===== config.mk =====
export PLATFORM = ihp-sg13g2
export DESIGN_NAME = hub75_scan_driver_flat
export DESIGN_NICKNAME = d
export VERILOG_FILES = /design/src/rtl/hub75_scan_driver_if.sv /design/src/rtl/hub75_scan_driver.sv /design/src/flat_wrapper.sv
export SDC_FILE = /design/constraint.sdc
export NUM_CORES = 1
export LEC_CHECK = 0
export BUFFER_PORTS_ARGS = -buffer_cell sg13g2_buf_2
export CORE_ASPECT_RATIO = 0.5
export CORE_MARGIN = 25
export CORE_UTILIZATION = 45
export DETAILED_ROUTE_END_ITERATION = 16
export GPL_TIMING_DRIVEN = 0
export PLACE_DENSITY = 0.81
export SYNTH_ARGS = -nofsm -noshare
export SYNTH_HDL_FRONTEND = slang
export SYNTH_SLANG_ARGS = --single-unit

===== constraint.sdc =====
create_clock -name clk -period 2.3 [get_ports clk]
set_input_delay 0.345 -clock clk [delete_from_list [all_inputs] [get_ports clk]]
set_output_delay 0.345 -clock clk [all_outputs]
set_load 0.005 [all_outputs]

===== src/rtl/hub75_scan_driver_if.sv =====
// Read port between the HUB75 scan driver and the dual-buffer pixel RAM.
// The driver is the master: it issues the address and enable, and the RAM returns the data.
interface hub75_scan_driver_if #(
    parameter int BITS_PER_PIXEL = 32
);
    logic [9:0]                read_addr;
    logic                      read_en;
    logic [BITS_PER_PIXEL-1:0] read_data_top;
    logic [BITS_PER_PIXEL-1:0] read_data_bottom;

    modport master (
        output read_addr,
        output read_en,
        input  read_data_top,
        input  read_data_bottom
    );

    modport slave (
        input  read_addr,
        input  read_en,
        output read_data_top,
        output read_data_bottom
    );
endinterface


===== src/rtl/hub75_scan_driver.sv =====
// HUB75 64x32 scan driver: shifts row pairs out of the frame buffer with binary-coded
// modulation and swaps the displayed buffer only at a frame boundary.
module hub75_scan_driver #(
    parameter int BITS_PER_PIXEL   = 32,
    parameter int BITS_PER_CHANNEL = 8,
    parameter int BASE_CYCLES      = 4
) (
    input  logic                       clk,
    input  logic                       reset_n,
    hub75_scan_driver_if.master        ram,
    output logic                       buffer_toggle,
    input  logic                       swap_req,
    output logic                       swap_ack,
    output logic                       hub75_r0,
    output logic                       hub75_g0,
    output logic                       hub75_b0,
    output logic                       hub75_r1,
    output logic                       hub75_g1,
    output logic                       hub75_b1,
    output logic                       hub75_clk,
    output logic                       hub75_lat,
    output logic                       hub75_oe_n,
    output logic [3:0]                 hub75_addr
);
    localparam int PLANE_W     = (BITS_PER_CHANNEL > 1) ? $clog2(BITS_PER_CHANNEL) : 1;
    localparam int MAX_DISPLAY = BASE_CYCLES << (BITS_PER_CHANNEL - 1);
    localparam int DISP_W      = $clog2(MAX_DISPLAY + 1);
    localparam logic [PLANE_W-1:0] LAST_PLANE = PLANE_W'(BITS_PER_CHANNEL - 1);

    typedef enum logic [2:0] {
        S_READ,
        S_DATA,
        S_CLK,
        S_BLANK,
        S_LATCH,
        S_DISPLAY
    } state_t;

    state_t              state, state_n;
    logic [3:0]          row, row_n;
    logic [5:0]          col, col_n;
    logic [PLANE_W-1:0]  plane, plane_n;
    logic [DISP_W-1:0]   disp_cnt, disp_cnt_n;
    logic                swap_pending, swap_pending_n;
    logic                toggle_n, ack_n, frame_end;
    logic [5:0]          colour, colour_n;   // {r0, g0, b0, r1, g1, b1}
    logic [3:0]          addr_n;

    logic [BITS_PER_CHANNEL-1:0] top_r, top_g, top_b, bot_r, bot_g, bot_b;
    assign top_r = ram.read_data_top[BITS_PER_CHANNEL-1:0];
    assign top_g = ram.read_data_top[2*BITS_PER_CHANNEL-1:BITS_PER_CHANNEL];
    assign top_b = ram.read_data_top[3*BITS_PER_CHANNEL-1:2*BITS_PER_CHANNEL];
    assign bot_r = ram.read_data_bottom[BITS_PER_CHANNEL-1:0];
    assign bot_g = ram.read_data_bottom[2*BITS_PER_CHANNEL-1:BITS_PER_CHANNEL];
    assign bot_b = ram.read_data_bottom[3*BITS_PER_CHANNEL-1:2*BITS_PER_CHANNEL];

    // Pixel bits above the three colour channels carry no display information.
    logic unused_ram_bits;
    assign unused_ram_bits = ^{ram.read_data_top, ram.read_data_bottom};

    assign {hub75_r0, hub75_g0, hub75_b0, hub75_r1, hub75_g1, hub75_b1} = colour;

    always_comb begin
        // NOTE: every signal written here gets a default first, so no latch can be inferred.
        state_n        = state;
        row_n          = row;
        col_n          = col;
        plane_n        = plane;
        disp_cnt_n     = disp_cnt;
        colour_n       = colour;
        addr_n         = hub75_addr;
        swap_pending_n = swap_pending | swap_req;
        toggle_n       = buffer_toggle;
        ack_n          = 1'b0;
        frame_end      = 1'b0;

        case (state)
            // Straight out of reset read_en is still low, so spend one cycle issuing the read.
            S_READ:  state_n = ram.read_en ? S_DATA : S_READ;
            S_DATA: begin
                colour_n = {top_r[plane], top_g[plane], top_b[plane],
                            bot_r[plane], bot_g[plane], bot_b[plane]};
                state_n  = S_CLK;
            end
            S_CLK: begin
                col_n   = col + 6'd1;
                state_n = (col == 6'd63) ? S_BLANK : S_READ;
            end
            S_BLANK: begin
                addr_n  = row;
                state_n = S_LATCH;
            end
            S_LATCH: begin
                disp_cnt_n = DISP_W'((BASE_CYCLES << plane) - 1);
                state_n    = S_DISPLAY;
            end
            S_DISPLAY: begin
                if (disp_cnt == '0) begin
                    state_n = S_READ;
                    if (plane == LAST_PLANE) begin
                        plane_n   = '0;
                        row_n     = row + 4'd1;
                        frame_end = (row == 4'd15);
                    end else begin
                        plane_n = plane + PLANE_W'(1);
                    end
                end else begin
                    disp_cnt_n = disp_cnt - DISP_W'(1);
                end
            end
            default: state_n = S_READ;
        endcase

        // A request arriving in the frame-end cycle is consumed here rather than lost.
        if (frame_end && swap_pending_n) begin
            toggle_n       = ~buffer_toggle;
            ack_n          = 1'b1;
            swap_pending_n = 1'b0;
        end
    end

    // Outputs are registered from the next state so they line up with the state they describe.
    always_ff @(posedge clk or negedge reset_n) begin
        if (!reset_n) begin
            state         <= S_READ;
            row           <= '0;
            col           <= '0;
            plane         <= '0;
            disp_cnt      <= '0;
            swap_pending  <= 1'b0;
            buffer_toggle <= 1'b0;
            swap_ack      <= 1'b0;
            colour        <= '0;
            ram.read_en   <= 1'b0;
            ram.read_addr <= '0;
            hub75_clk     <= 1'b0;
            hub75_lat     <= 1'b0;
            hub75_oe_n    <= 1'b1;
            hub75_addr    <= '0;
        end else begin
            // NOTE: sequential state uses non-blocking assignments only.
            state         <= state_n;
            row           <= row_n;
            col           <= col_n;
            plane         <= plane_n;
            disp_cnt      <= disp_cnt_n;
            swap_pending  <= swap_pending_n;
            buffer_toggle <= toggle_n;
            swap_ack      <= ack_n;
            colour        <= colour_n;
            ram.read_en   <= (state_n == S_READ);
            ram.read_addr <= {row_n, col_n};
            hub75_clk     <= (state_n == S_CLK);
            hub75_lat     <= (state_n == S_LATCH);
            hub75_oe_n    <= (state_n != S_DISPLAY);
            hub75_addr    <= addr_n;
        end
    end
endmodule


===== src/flat_wrapper.sv =====
// flat-port wrapper written by rule: the top's interface ports become plain ports
module hub75_scan_driver_flat 
#(
    parameter int BITS_PER_PIXEL   = 32,
    parameter int BITS_PER_CHANNEL = 8,
    parameter int BASE_CYCLES      = 4
)
  (clk, reset_n, buffer_toggle, swap_req, swap_ack, hub75_r0, hub75_g0, hub75_b0, hub75_r1, hub75_g1, hub75_b1, hub75_clk, hub75_lat, hub75_oe_n, hub75_addr, ram_read_addr, ram_read_en, ram_read_data_top, ram_read_data_bottom);
  hub75_scan_driver_if #(.BITS_PER_PIXEL(BITS_PER_PIXEL)) ram_i ();
  input  logic clk;
  input  logic reset_n;
  output logic buffer_toggle;
  input  logic swap_req;
  output logic swap_ack;
  output logic hub75_r0;
  output logic hub75_g0;
  output logic hub75_b0;
  output logic hub75_r1;
  output logic hub75_g1;
  output logic hub75_b1;
  output logic hub75_clk;
  output logic hub75_lat;
  output logic hub75_oe_n;
  output logic [3:0] hub75_addr;
  output wire logic [$bits(ram_i.read_addr)-1:0] ram_read_addr;
  output wire logic [$bits(ram_i.read_en)-1:0] ram_read_en;
  input wire logic [$bits(ram_i.read_data_top)-1:0] ram_read_data_top;
  input wire logic [$bits(ram_i.read_data_bottom)-1:0] ram_read_data_bottom;
  assign ram_read_addr = ram_i.read_addr;
  assign ram_read_en = ram_i.read_en;
  assign ram_i.read_data_top = ram_read_data_top;
  assign ram_i.read_data_bottom = ram_read_data_bottom;
  hub75_scan_driver #(.BITS_PER_PIXEL(BITS_PER_PIXEL), .BITS_PER_CHANNEL(BITS_PER_CHANNEL), .BASE_CYCLES(BASE_CYCLES)) u_core (.clk(clk), .reset_n(reset_n), .ram(ram_i), .buffer_toggle(buffer_toggle), .swap_req(swap_req), .swap_ack(swap_ack), .hub75_r0(hub75_r0), .hub75_g0(hub75_g0), .hub75_b0(hub75_b0), .hub75_r1(hub75_r1), .hub75_g1(hub75_g1), .hub75_b1(hub75_b1), .hub75_clk(hub75_clk), .hub75_lat(hub75_lat), .hub75_oe_n(hub75_oe_n), .hub75_addr(hub75_addr));
endmodule

## Word-level counts from Yosys, hierarchy flattened

Cells that the tools add are included.

| word-level totals | value |
|---|---|
| output and inout bits | 26 |
| bits of input ports | 67 |
| register bits after elaboration | 53 |

| cells by class | value |
|---|---|
| bitwise gates (word level) | 2 |
| eq/ne operators | 12 |
| shift-type cells | 1 |
| $add $sub $neg | 5 |
| reduce and logical (&&, ||, !) cells | 7 |
| mux-type cells | 28 |
| $lt $le $gt $ge | 1 |

Operators with widths:

| kind | count |
|---|---|
| one-hot mux 10 bit (2 select lines) | 1 |
| binary-select mux 1 bit (select 3 bit) | 6 |
| one-hot mux 3 bit (6 select lines) | 1 |
| == test 3 bit (second input constant) | 4 |
| two-way mux 1 bit | 12 |
| two-way mux 4 bit | 3 |
| zero test 10 bit | 1 |
| two-way mux 10 bit | 1 |
| left shift 3 x 3 -> 10 bit (first input constant) | 1 |
| subtractor 10 x 1 -> 10 bit (second input constant) | 1 |
| subtractor 10 x 2 -> 10 bit (second input constant) | 1 |
| == test 3 x 2 -> 1 bit (second input constant) | 3 |
| adder 6 x 1 -> 6 bit (second input constant) | 1 |
| == test 6 bit (second input constant) | 1 |
| zero test 3 bit | 2 |
| two-way mux 3 bit | 2 |
| two-way mux 6 bit | 1 |
| adder 4 x 1 -> 4 bit (second input constant) | 1 |
| == test 4 bit (second input constant) | 1 |
| less-than comparator 3 x 4 -> 1 bit (second input constant) | 1 |
| AND reduction 2 bit | 2 |
| adder 3 x 1 -> 3 bit (second input constant) | 1 |
| == test 3 x 1 -> 1 bit (second input constant) | 1 |
| inequality test 3 bit (second input constant) | 1 |
| other kinds (6) | 6 |

## Logic depth before layout (Yosys ltp)

Gate-level depths: netlist of run 1.

| logic depth | value |
|---|---|
| depth after elaboration | 6 |
| mapped depth | 6 |
| gate-level depth less buffers | 5 |

## Worst setup path before layout of run 1

OpenSTA, ideal clock, no wires.

| timing | value |
|---|---|
| kind | register to register |
| from | reg u_core.disp_cnt[0] |
| to | reg u_core.disp_cnt[0] |
| required time | 2.182 ns |
| data arrival time | 1.003 ns |
| setup time | 0.118 ns |
| stages on the path, launching flop included | 7 |
| period minus slack after synthesis | 1.121 ns |
| setup slack | 1.179 ns |
| path through | dfrbpq_1 -> buf_8 -> nor4_2 -> nand4_1 -> nand2_2 -> inv_4 -> mux2_1 |

| on the way | value |
|---|---|
| cells in the longest elaborated chain, start to end | 3 |

Ends and longest elaborated chain:

| item | RTL line | source |
|---|---|---|
| start: declaration | hub75_scan_driver.sv:43 | `logic [DISP_W-1:0] disp_cnt, disp_cnt_n;` |
| start signal: assignment | hub75_scan_driver.sv:146 | `disp_cnt <= disp_cnt_n;` |
| subtractor 10 x 1 -> 10 bit / zero test 10 bit (equally long branches) | hub75_scan_driver.sv:108, hub75_scan_driver.sv:98 |  |
| two-way mux 10 bit / inequality test 2 bit (equally long branches) | - |  |
| one-hot mux 10 bit (2 select lines) / AND reduction 2 bit (equally long branches) | - |  |

Several ways; a longest one is shown, not always the timed one. The select of a mux whose other input is x is not followed.
A chain may end at the register's enable or synchronous reset.

## Worst setup path after layout of run 1

| timing | value |
|---|---|
| from | reg u_core.disp_cnt[0] |
| to | reg u_core.buffer_toggle |

| on the way | value |
|---|---|
| cells in the longest elaborated chain, start to end | 4 |

Ends and longest elaborated chain:

| item | RTL line | source |
|---|---|---|
| zero test 10 bit | hub75_scan_driver.sv:98 | `if (disp_cnt == '0) begin` |
| two-way mux 1 bit | hub75_scan_driver.sv:98 |  |
| two-way mux 1 bit | hub75_scan_driver.sv:77 | `case (state)` |
| logical AND 1 bit | hub75_scan_driver.sv:115 | `if (frame_end && swap_pending_n) begin` |
| end signal: assignment | hub75_scan_driver.sv:148 | `buffer_toggle <= toggle_n;` |
| end: declaration | hub75_scan_driver.sv:11 | `output logic buffer_toggle,` |

No other way between the ends.

==> results of run 1 <==
-- per-layer routing --
layer	share of wire, %	track usage [%]	vias to the layer above	routed length, microns
Metal2	58	17.0	963	5760
Metal1	-	-	1038	-
Metal4	3.9	0	0	383
Metal3	38	8.91	86	3800
Metal5	0	0	-	0
-- worst max-delay path by stage --
stage	to	cells after the start	start
floorplan	u_core.disp_cnt[0]$_DFFE_PN0P_	6	u_core.disp_cnt[0]$_DFFE_PN0P_
finish	u_core.buffer_toggle$_DFFE_PN0P_	8	u_core.disp_cnt[0]$_DFFE_PN0P_
global placement	u_core.disp_cnt[0]$_DFFE_PN0P_	6	u_core.disp_cnt[0]$_DFFE_PN0P_
detailed placement	u_core.buffer_toggle$_DFFE_PN0P_	8	u_core.disp_cnt[0]$_DFFE_PN0P_
global route	u_core.disp_cnt[0]$_DFFE_PN0P_	7	u_core.disp_cnt[0]$_DFFE_PN0P_
CTS	u_core.buffer_toggle$_DFFE_PN0P_	8	u_core.disp_cnt[0]$_DFFE_PN0P_
-- registers in the layout (all words and copies together), names as in the netlist --
signal                count
u_core.buffer_toggle      1
u_core.colour             6
u_core.disp_cnt          10
u_core.hub75_addr         4
u_core.hub75_clk          1
u_core.hub75_lat          1
u_core.hub75_oe_n         1
u_core.plane              3
u_core.ram.read_addr     10
u_core.ram.read_en        1
u_core.state              3
u_core.swap_ack           1
u_core.swap_pending       1
-- cell families (layout without fill, tap and decap cells) --
group                  Yosys count  count (layout)
AND/OR/NAND/NOR                 78              78
AO/OA/AOI/OAI                   44              44
buffers and inverters           22             128
flip-flops                      43              43
XOR/XNOR                        14              14
multiplexers                    17              17
-- cell type report --
| class | instances | area (sq um) |
|---|---|---|
| Buffer | 13 | 116 |
| Fill cell | 470 | 3570 |
| Clock buffer | 9 | 131 |
| Clock inverter | 5 | 27.2 |
| Sequential cell | 43 | 2110 |
| Multi-Input combinational cell | 153 | 1920 |
| Inverter | 9 | 54.4 |
| Timing Repair Buffer | 92 | 806 |
-- power by group --
part,internal (mW),switching (mW)
Sequential,1.00,0.00163
Combinational,0.0369,0.0253
Clock,0.150,0.169
Total,1.19,0.196
-- per-stage QoR --
step	instance area (sq um)	hold WS (ps)	instances	util (%)
2_1_floorplan	4190	264	218	-
3_3_place_gp	4880	267	294	55.9
3_5_place_dp	5000	270	310	57.3
4_1_cts	5160	286	324	59.1
5_1_grt	5160	294	324	59.1
6_report	5160	284	324	59.1
-- placed cells by master (no fill, tap or decap), types with 5 or more instances in the layout --
master,n
buf_1,25
and2_1,6
xnor2_1,11
dfrbpq_1,43
o21ai_1,22
mux4_1,12
buf_4,9
inv_1,13
nor3_1,5
buf_2,79
nor2b_1,9
a21oi_1,19
nand3_1,8
nand2_1,15
mux2_1,5
nand4_1,9
==> impl_results.md, run 1 <==
- Vias per cell: ~6.4
- Initial antenna violation count: 0
- Peak Freq: 629 MHz
- Die width: 187 microns
- Mux cell area share after synthesis: 13.1%
- Bufs and invs on worst path: 4
- Synth Warn #: 1
- Synth cell types: 32
- Most common cell in the netlist: dfrbpq_1
- Tapcell Cnt: 0
- CTS Root Buffer Type: buf_4
- Port Buf Inserts: 76
- Drt total wl: 9.94 mm
- Die Footprint: about 22000 sq um
- Final worst path period share: 69.2%
- Dominant cell type by area after synthesis: dfrbpq_1
- Startpoint Class: register
- Vias: 2087
- Final hold vios: 0
- Setup Fix Bufs, Post-CTS: 0
- Hold path cells: 1
- Final slew viol count: 0
- Hold Path End: u_core.buffer_toggle$_DFFE_PN0P_
- Number of diodes: 0
- Critical path's top delay family: simple AND/OR/NAND/NOR gates
- Largest net degree at the start of global routing: 9
- Worst r2r src: u_core.disp_cnt[0]$_DFFE_PN0P_
- Setup CP Type: register to register
- Most Frequent Cell on Critical Path: buf_1
- Synth-to-layout area growth: 23.0%
- Sequential element share of the synthesized area: 50.2%
- Core ar.: 8730 sq um
- Min-delay src: u_core.buffer_toggle$_DFFE_PN0P_
- Mean Syn Cell Area: 19.2 sq um
- Clock skew: 5.94 ps
- Vias in the first global route: 2151
- Class of the worst hold path: register to register
- Clock Sink Count: 43
- GRT Resource Usage Total: 6.25%
- Slew headroom: 86.6%
- Max-fanout violation count: 0
- R2R Setup Slk: 710 ps
- Reg2Reg Depth: 8
- Final worst slack: between 700 and 800 ps
- Fraction of layout instances using a drive strength above 1: between 20 and 30%
- Final setup viols: 0
- PnR Total Power: 1.39 mW
- Setup tns final: 0 ps
- Post-CTS Resized: 0
- Status: finished, final reports clean
- RD Place Congestion: 0.560
- CTS buffer count: 9
- Antenna-violating nets left: 0
- Clock transition at path regs: roughly 50 ps
- R2r endpoint: u_core.buffer_toggle$_DFFE_PN0P_
- Static leakage: 253 nW
- DRT Pass-1 Iters: 4
- Power density cells: 269 nW/um^2
- Initial Util: 48.0%
- Simple-gate share of the synthesized area: a little under a fifth
- Post-synth top cells: dfrbpq_1, o21ai_1, a21oi_1, nand2_1, mux4_1
- Gr ovfl total: 0
- Main combinational cell family by area after synthesis: simple AND/OR/NAND/NOR gates
- Slew @ Worst Pin: 335 ps
- CP max FO: 8
- CTS hold repair buffers: 0
- Height of the die: ~120 microns
- Dpl hpwl: 8.20 mm
- Pre-CTS setup slack: 760 ps
- Nets: 388
- Compound-gate portion of the synthesized area: 9.78%
- Post-synthesis cell area: roughly 4200 sq um
- Worst path required time: approximately 2400 ps
- Slowest CP cell: nor4_2
- CP Capture Type: register
- Crit path cell chain: buf_8 > buf_1 > nor4_2 > and4_1 > buf_2 > buf_1 > and3_2 > xor2_1
- Cells taking the most area after synthesis: dfrbpq_1, mux4_1, o21ai_1
- Clock Latency Late Sink: 230 ps
- Xor/xnor share of the synthesized area: 4.85%
- # Max-Cap Violations: 0
- FF+latch count, synth: 43
- FP Rows: 17
- Critical Path AT: 1690 ps
- Slowest stage delay, CP: 260 ps
- Htree depth: 3
- Max VDD drop: 2.88 mV
- RSZ-0062 raised after global routing: false
- Synth top area share: 50.2%
- Clock buffer depth: 2
- First-pass GRT wire length: 15.2 mm
- Top-Level Pins: 93
- DRC Markers: 0
- Syn Inst Count: 218
- WL/cell: 30.7 microns
- Fin crit period: roughly 1600 ps
- Top FF cell, synth: dfrbpq_1
- CTS tree: done
- Initial drt markers: 223
- Post-Syn Nets: 285
Note: power is estimated with default switching activity, not from simulation.
==> run 2, diff against run 1 <==
Settings changed: PLACE_DENSITY 0.81 to 0.83.
Clock period 2.3 ns to 1.3 ns, I/O delays scaled along.
==> run 2 against run 1 <==
Effect of this change:
- highest routed layer is now Metal5
- count of clock-buffer cells in the layout unchanged
- largest power group unchanged
- critical path depth fell by 2
- routed wire length is 5.0% higher
- hold slack worse by 52 ps
- combinational power increased by 78%
- non-clock buffer count up 13
==> impl_results.md, run 2 (synthesis results as in run 1) <==
- Nets: 401
- R2R Setup Slk: 80 ps
- Clock transition at path regs: 50 ps
- Max-fanout violation count: 0
- Top-Level Pins: 93
- Number of diodes: 0
- Hold slack: about 230 ps
- Static leakage: about 250 nW
- Pint: 2.10 mW
- Largest net degree at the start of global routing: 9
- DP Cell Count: 310
- Vias per cell: 6.45
- Initial drt markers: 287
- Status: finished, final reports clean
- Initial Util: 48.0%
- Min-delay src: swap_req
- Reg2Reg Depth: 6
- WL/cell: 31.0 microns
- Port Buf Inserts: 76
- Switching power: 349 uW
- Fraction of layout instances using a drive strength above 1: between 20% and 30%
- Dpl hpwl: approximately 8.3 mm
- Setup CP Type: register to register
- First-pass GRT wire length: 15.5 mm
- Drt total wl: between 10 and 15 mm
- Max VDD drop: 8.38 mV
- Tapcell Cnt: 0
- Antenna-violating nets left: 0
- Die width: 187 microns
- Hold Path End: u_core.swap_pending$_DFF_PN0_
- CP max FO: 8
- Final worst path period share: 94.2%
- Slew @ Worst Pin: 347 ps
- CTS buffer count: 9
- Power density cells: roughly 460 nW/um^2
- Worst r2r src: u_core.disp_cnt[5]$_DFFE_PN0P_
- CP Capture Type: register
- Die Footprint: between 20000 and 25000 sq um
- DRC Markers: 0
- Critical Path AT: 1330 ps
- CTS tree: done
- Fill count: about 440
- Initial antenna violation count: 0
- Height of the die: 118 microns
- Clock Sink Count: 43
- CTS Root Buffer Type: buf_4
- Largest regs: u_core.disp_cnt: 10 flops, u_core.ram.read_addr: 10 flops, u_core.colour: 6 flops
- Core ar.: 8730 sq um
- R2r endpoint: u_core.buffer_toggle$_DFFE_PN0P_
- Vias: 2175
- Gr ovfl total: 0
- # Max-Cap Violations: 0
- Class of the worst hold path: input pin to register
- Worst path required time: about 1400 ps
- Hold path cells: 3
- RSZ-0062 raised after global routing: false
- Fin crit period: between 1000 and 1500 ps
- Final slew viol count: 0
- Clock skew: 7.60 ps
- Most common cell after layout, fill and taps aside: buf_2
- Startpoint Class: register
- Post-Layout Cell Count: 337
- Peak Freq: 817 MHz
- Final setup viols: 0
- Vias in the first global route: 2150
- DRT Pass-1 Iters: 4
- FP Rows: 17
- Clock buffer depth: 2
- Comb pwr share: 4.5%
- RD Place Congestion: around 0.53
- PnR Total Power: 2.45 mW
- GRT Resource Usage Total: 6.38%
- Most frequent cells in the layout: buf_2, dfrbpq_1, buf_1
- Sw Ratio: 14.2%
- Clk pwr share: a little under a quarter
- Final hold vios: 0
- CTS hold repair buffers: 0
- Slew headroom: 86.1%
- Htree depth: 3
- Synth-to-layout area growth: 26.9%
- Reg power frac: between 70 and 80%
- Clock Latency Late Sink: 230 ps
[run 2: power by group through the flow]
stage,sequential [mW],combinational (mW),clock [mW]
after global placement,1.80,0.101,0
after CTS,1.78,0.112,0.578
after floorplan,1.80,0.0259,0
after global routing,1.77,0.121,0.637
final,1.78,0.111,0.567
after detailed placement,1.80,0.111,0
[run 2: area by class of cell]
type | instances | area, sq um | share of cell area (%)
Multi-Input combinational cell | 153 | 1920 | 36.1
Sequential cell | 43 | 2110 | 39.6
Inverter | 9 | 54.4 | 1.02
Clock inverter | 5 | 27.2 | 0.511
Timing Repair Buffer | 106 | 967 | 18.2
Clock buffer | 9 | 131 | 2.45
Buffer | 12 | 112 | 2.11
[run 2: worst max-delay path by stage]
stage | from | slack [ps] | end | depth (start not counted)
2_1_floorplan | u_core.disp_cnt[0]$_DFFE_PN0P_ | 180 | u_core.disp_cnt[0]$_DFFE_PN0P_ | 6
3_3_place_gp | u_core.disp_cnt[0]$_DFFE_PN0P_ | -5 | u_core.disp_cnt[0]$_DFFE_PN0P_ | 6
3_5_place_dp | u_core.disp_cnt[0]$_DFFE_PN0P_ | -250 | u_core.buffer_toggle$_DFFE_PN0P_ | 8
4_1_cts | u_core.state[0]$_DFF_PN0_ | 0.2 | u_core.buffer_toggle$_DFFE_PN0P_ | 7
5_1_grt | u_core.disp_cnt[0]$_DFFE_PN0P_ | 10 | u_core.ram.read_en$_DFF_PN0_ | 6
6_report | u_core.disp_cnt[5]$_DFFE_PN0P_ | 80 | u_core.buffer_toggle$_DFFE_PN0P_ | 6
[run 2: routing by layer]
layer,vias to the layer above,wire [microns],GRT usage [%]
Metal1,1065,-,-
Metal2,1001,6040,18.1
Metal3,105,3850,8.53
Metal4,4,535,0
Metal5,-,11,0
[run 2: critical path, cell delays in order, from the launching register on]
cell      delay [ps]
dfrbpq_1         230
nor4_2           250
and4_1           220
buf_8             90
buf_8             80
and3_2           130
xor2_1           100
[run 2: repair_timing]
action,in CTS,in global routing
endpoints found under the hold margin,0,0
pin swaps,4,4
setup buffers,3,11
gates resized for setup,6,8
endpoints found under the setup margin,26,12
gates cloned,0,0
[run 2: metrics by stage]
stage	setup slack [ps]	setup TNS (ps)	util (%)	area [sq um]
global route	12.7	0	61.0	5320
finish	75.3	0	61.0	5320
global placement	-5.19	-5.19	55.9	4880
floorplan	179	0	-	4190
detailed placement	-253	-3740	57.3	5000
CTS	0.150	0	59.6	5200
==> run 3, diff against run 2 <==
Settings changed: ABC_AREA set to 1, CAP_MARGIN set to 20, PLACE_DENSITY 0.83 to 0.84.
==> run 3 against run 2 <==
Effect of this change:
- hold slack worse by 48 ps
- non-clock buffer count fell by 6
- die area down 3.9%
- clock skew barely moved
- clock power fell by 0.9%
- routed wire length down 6.0%
- setup slack lost 27 ps
==> impl_results.md, run 3 <==
- Status: finished, final reports clean
- Vias: around 2200
- Largest regs: u_core.disp_cnt: 10 flops, u_core.ram.read_addr: 10 flops, u_core.colour: 6 flops
- DRT Pass-1 Iters: 4
- Initial antenna violation count: 0
- Static leakage: 239 nW
- CTS Root Buffer Type: buf_4
- DRC Markers: 0
- Most common cell after layout, fill and taps aside: buf_2
- Synth-to-layout area growth: 30.0%
- Vias in the first global route: approximately 2200
- Clock transition at path regs: 40 ps
- Synth top area share: 53.4%
- FF+latch count, synth: 43
- Tapcell Cnt: 0
- First-pass GRT wire length: 14.7 mm
- Initial drt markers: between 150 and 200
- Worst r2r src: u_core.disp_cnt[0]$_DFFE_PN0P_
- Core ar.: 8450 sq um
- Final slew viol count: 0
- Setup CP Type: register to register
- Slew @ Worst Pin: 266 ps
- Critical Path AT: between 1000 and 1500 ps
- Htree depth: 3
- Crit path cell chain: nor2_2 > nand4_1 > nor3_2 > nand3_1 > buf_1 > nand2_2 > inv_1 > buf_4 > nor2_1 > a21oi_1
- Dominant cell type by area after synthesis: dfrbpq_1
- CP max FO: 8
- CTS tree: done
- Clock Latency Late Sink: 230 ps
- Synth cell types: 24
- Slowest CP cell: dfrbpq_2
- Port Buf Inserts: 76
- Max-fanout violation count: 0
- Synth Warn #: 1
- Post-synth top cells: dfrbpq_1, inv_1, nand2_1, nor2_1, a21oi_1
- Die width: 182 microns
- RD Place Congestion: 0.593
- Gr ovfl total: 0
- Antenna-violating nets left: 0
- Nets: 433
- Top FF cell, synth: dfrbpq_1
- Area after DPL: 4760 sq um
- Startpoint Class: register
- Top-Level Pins: 93
- Number of diodes: 0
- FP Rows: 17
- RSZ-0062 raised after global routing: true
- Sequential element share of the synthesized area: between 50% and 60%
- Final Cell Area: 5130 sq um
- Cells taking the most area after synthesis: dfrbpq_1, nand2_1, a21oi_1
- Fin crit period: ~1300 ps
- Slew headroom: between 80% and 90%
- Fill count: between 400 and 500
- CP Capture Type: register
- PnR Total Power: 2.44 mW
- Final worst path period share: between 90% and 100%
- Largest net degree at the start of global routing: 9
- # Max-Cap Violations: 0
- Post-Syn Nets: 317
- WL/cell: between 20 and 30 microns
- Peak Freq: between 700 and 800 MHz
- Mean Syn Cell Area: around 16 sq um
- Slowest stage delay, CP: between 150 and 200 ps
- Initial Util: 46.7%
- Max VDD drop: roughly 5.5 mV
- Min-delay src: swap_req
- Worst path required time: 1400 ps
- Dpl hpwl: 7.85 mm
- Fraction of layout instances using a drive strength above 1: between 30% and 40%
- Most common cell in the netlist: dfrbpq_1
- CTS buffer count: 9
- Crit path launch: u_core.disp_cnt[0]$_DFFE_PN0P_
- GRT Resource Usage Total: ~6.1%
- Most frequent cells in the layout: buf_2, dfrbpq_1, inv_1
- Clock skew: 7.44 ps
- Class of the worst hold path: input pin to register
- Drt total wl: 9.81 mm
- Die Footprint: roughly 21000 sq um
- Clock buffer depth: 2
- Height of the die: 116 microns
- Final setup viols: 0
- Post-synthesis cell area: 3940 sq um
- Final hold vios: 0
- Syn Inst Count: 250
- Vias per cell: between 6 and 7
- Clock Sink Count: 43
- Power density cells: roughly 470 nW/um^2
run 3: changes by cell type after synthesis, sizes merged, moves of 12 or more:
| cell | before | now |
|---|---|---|
| nand2 | 16 | 29 |
| nand3 | 8 | 20 |
| mux4 | 12 | 0 |
| a22oi | 1 | 15 |
| nor2 | 4 | 25 |
| inv | 9 | 30 |
run 3: worst paths after layout:
kind                                                        to  slack [ps]  depth (start not counted)
max reg2reg                     u_core.disp_cnt[8]$_DFFE_PN0P_          50                         10
min in group asynchronous       u_core.disp_cnt[5]$_DFFE_PN0P_         380                          2
max in group asynchronous  u_core.ram.read_addr[8]$_DFFE_PN0P_         730                          3
min                              u_core.swap_pending$_DFF_PN0_         180                          3
min reg2reg                     u_core.disp_cnt[9]$_DFFE_PN0P_         270                          2
max                             u_core.disp_cnt[8]$_DFFE_PN0P_          50                         10
run 3: stage by stage:
step	hold WS (ps)	std cells	TNS (ps)	util, %	worst slack, ps
after global routing	170	369	-99.8	60.7	-29.0
after floorplan	246	250	0	-	69.9
after global placement	256	326	-639	54.8	-98.0
final	185	369	0	60.7	48.5
after detailed placement	257	343	-4460	56.3	-342
after CTS	171	364	0	59.1	6.96
run 3: layer usage:
layer | track usage, % | vias to the layer above | wire [microns]
Metal5 | 0 | - | 3
Metal4 | 0.0628 | 2 | 516
Metal3 | 8.74 | 89 | 3970
Metal2 | 16.3 | 1013 | 5320
Metal1 | - | 1116 | -
run 3: kinds of logic (layout without fill, tap and decap cells):
family | count (synthesis) | after routing | share of synthesized area (%)
flops | 43 | 43 | 53.4
compound gates | 59 | 59 | 14.8
mux | 1 | 1 | 0.460
buf+inv | 37 | 156 | 5.52
xor+xnor | 16 | 16 | 5.89
simple gates | 94 | 94 | 20.0
run 3: area by class of cell:
class	count	area (sq um)	area share, %
clock inverters	5	27.2	0.531
plain buffers	7	67.1	1.31
inverters	30	167	3.25
flip-flops and latches	43	2110	41.1
clock buffers	9	131	2.55
multi-input cells	170	1670	32.6
repair buffers	105	956	18.6
run 3: worst max-delay path: cells and delay by family (launching register included):
kind,cells,cell delay [ps]
buffers and inverters,3,260
flip-flops,1,190
AO/OA/AOI/OAI,1,50
AND/OR/NAND/NOR,6,620
run 3: power breakdown:
group          switching, mW  internal, mW
Sequential           0.00313          1.77
Clock                  0.296         0.266
Combinational         0.0422        0.0536
run 3: repair_timing:
item | 4_1_cts | 5_1_grt
pin swaps | 4 | 7
setup buffers | 7 | 7
setup endpoints to repair | 24 | 27
resized for setup | 3 | 23
hold buffers | 0 | 0
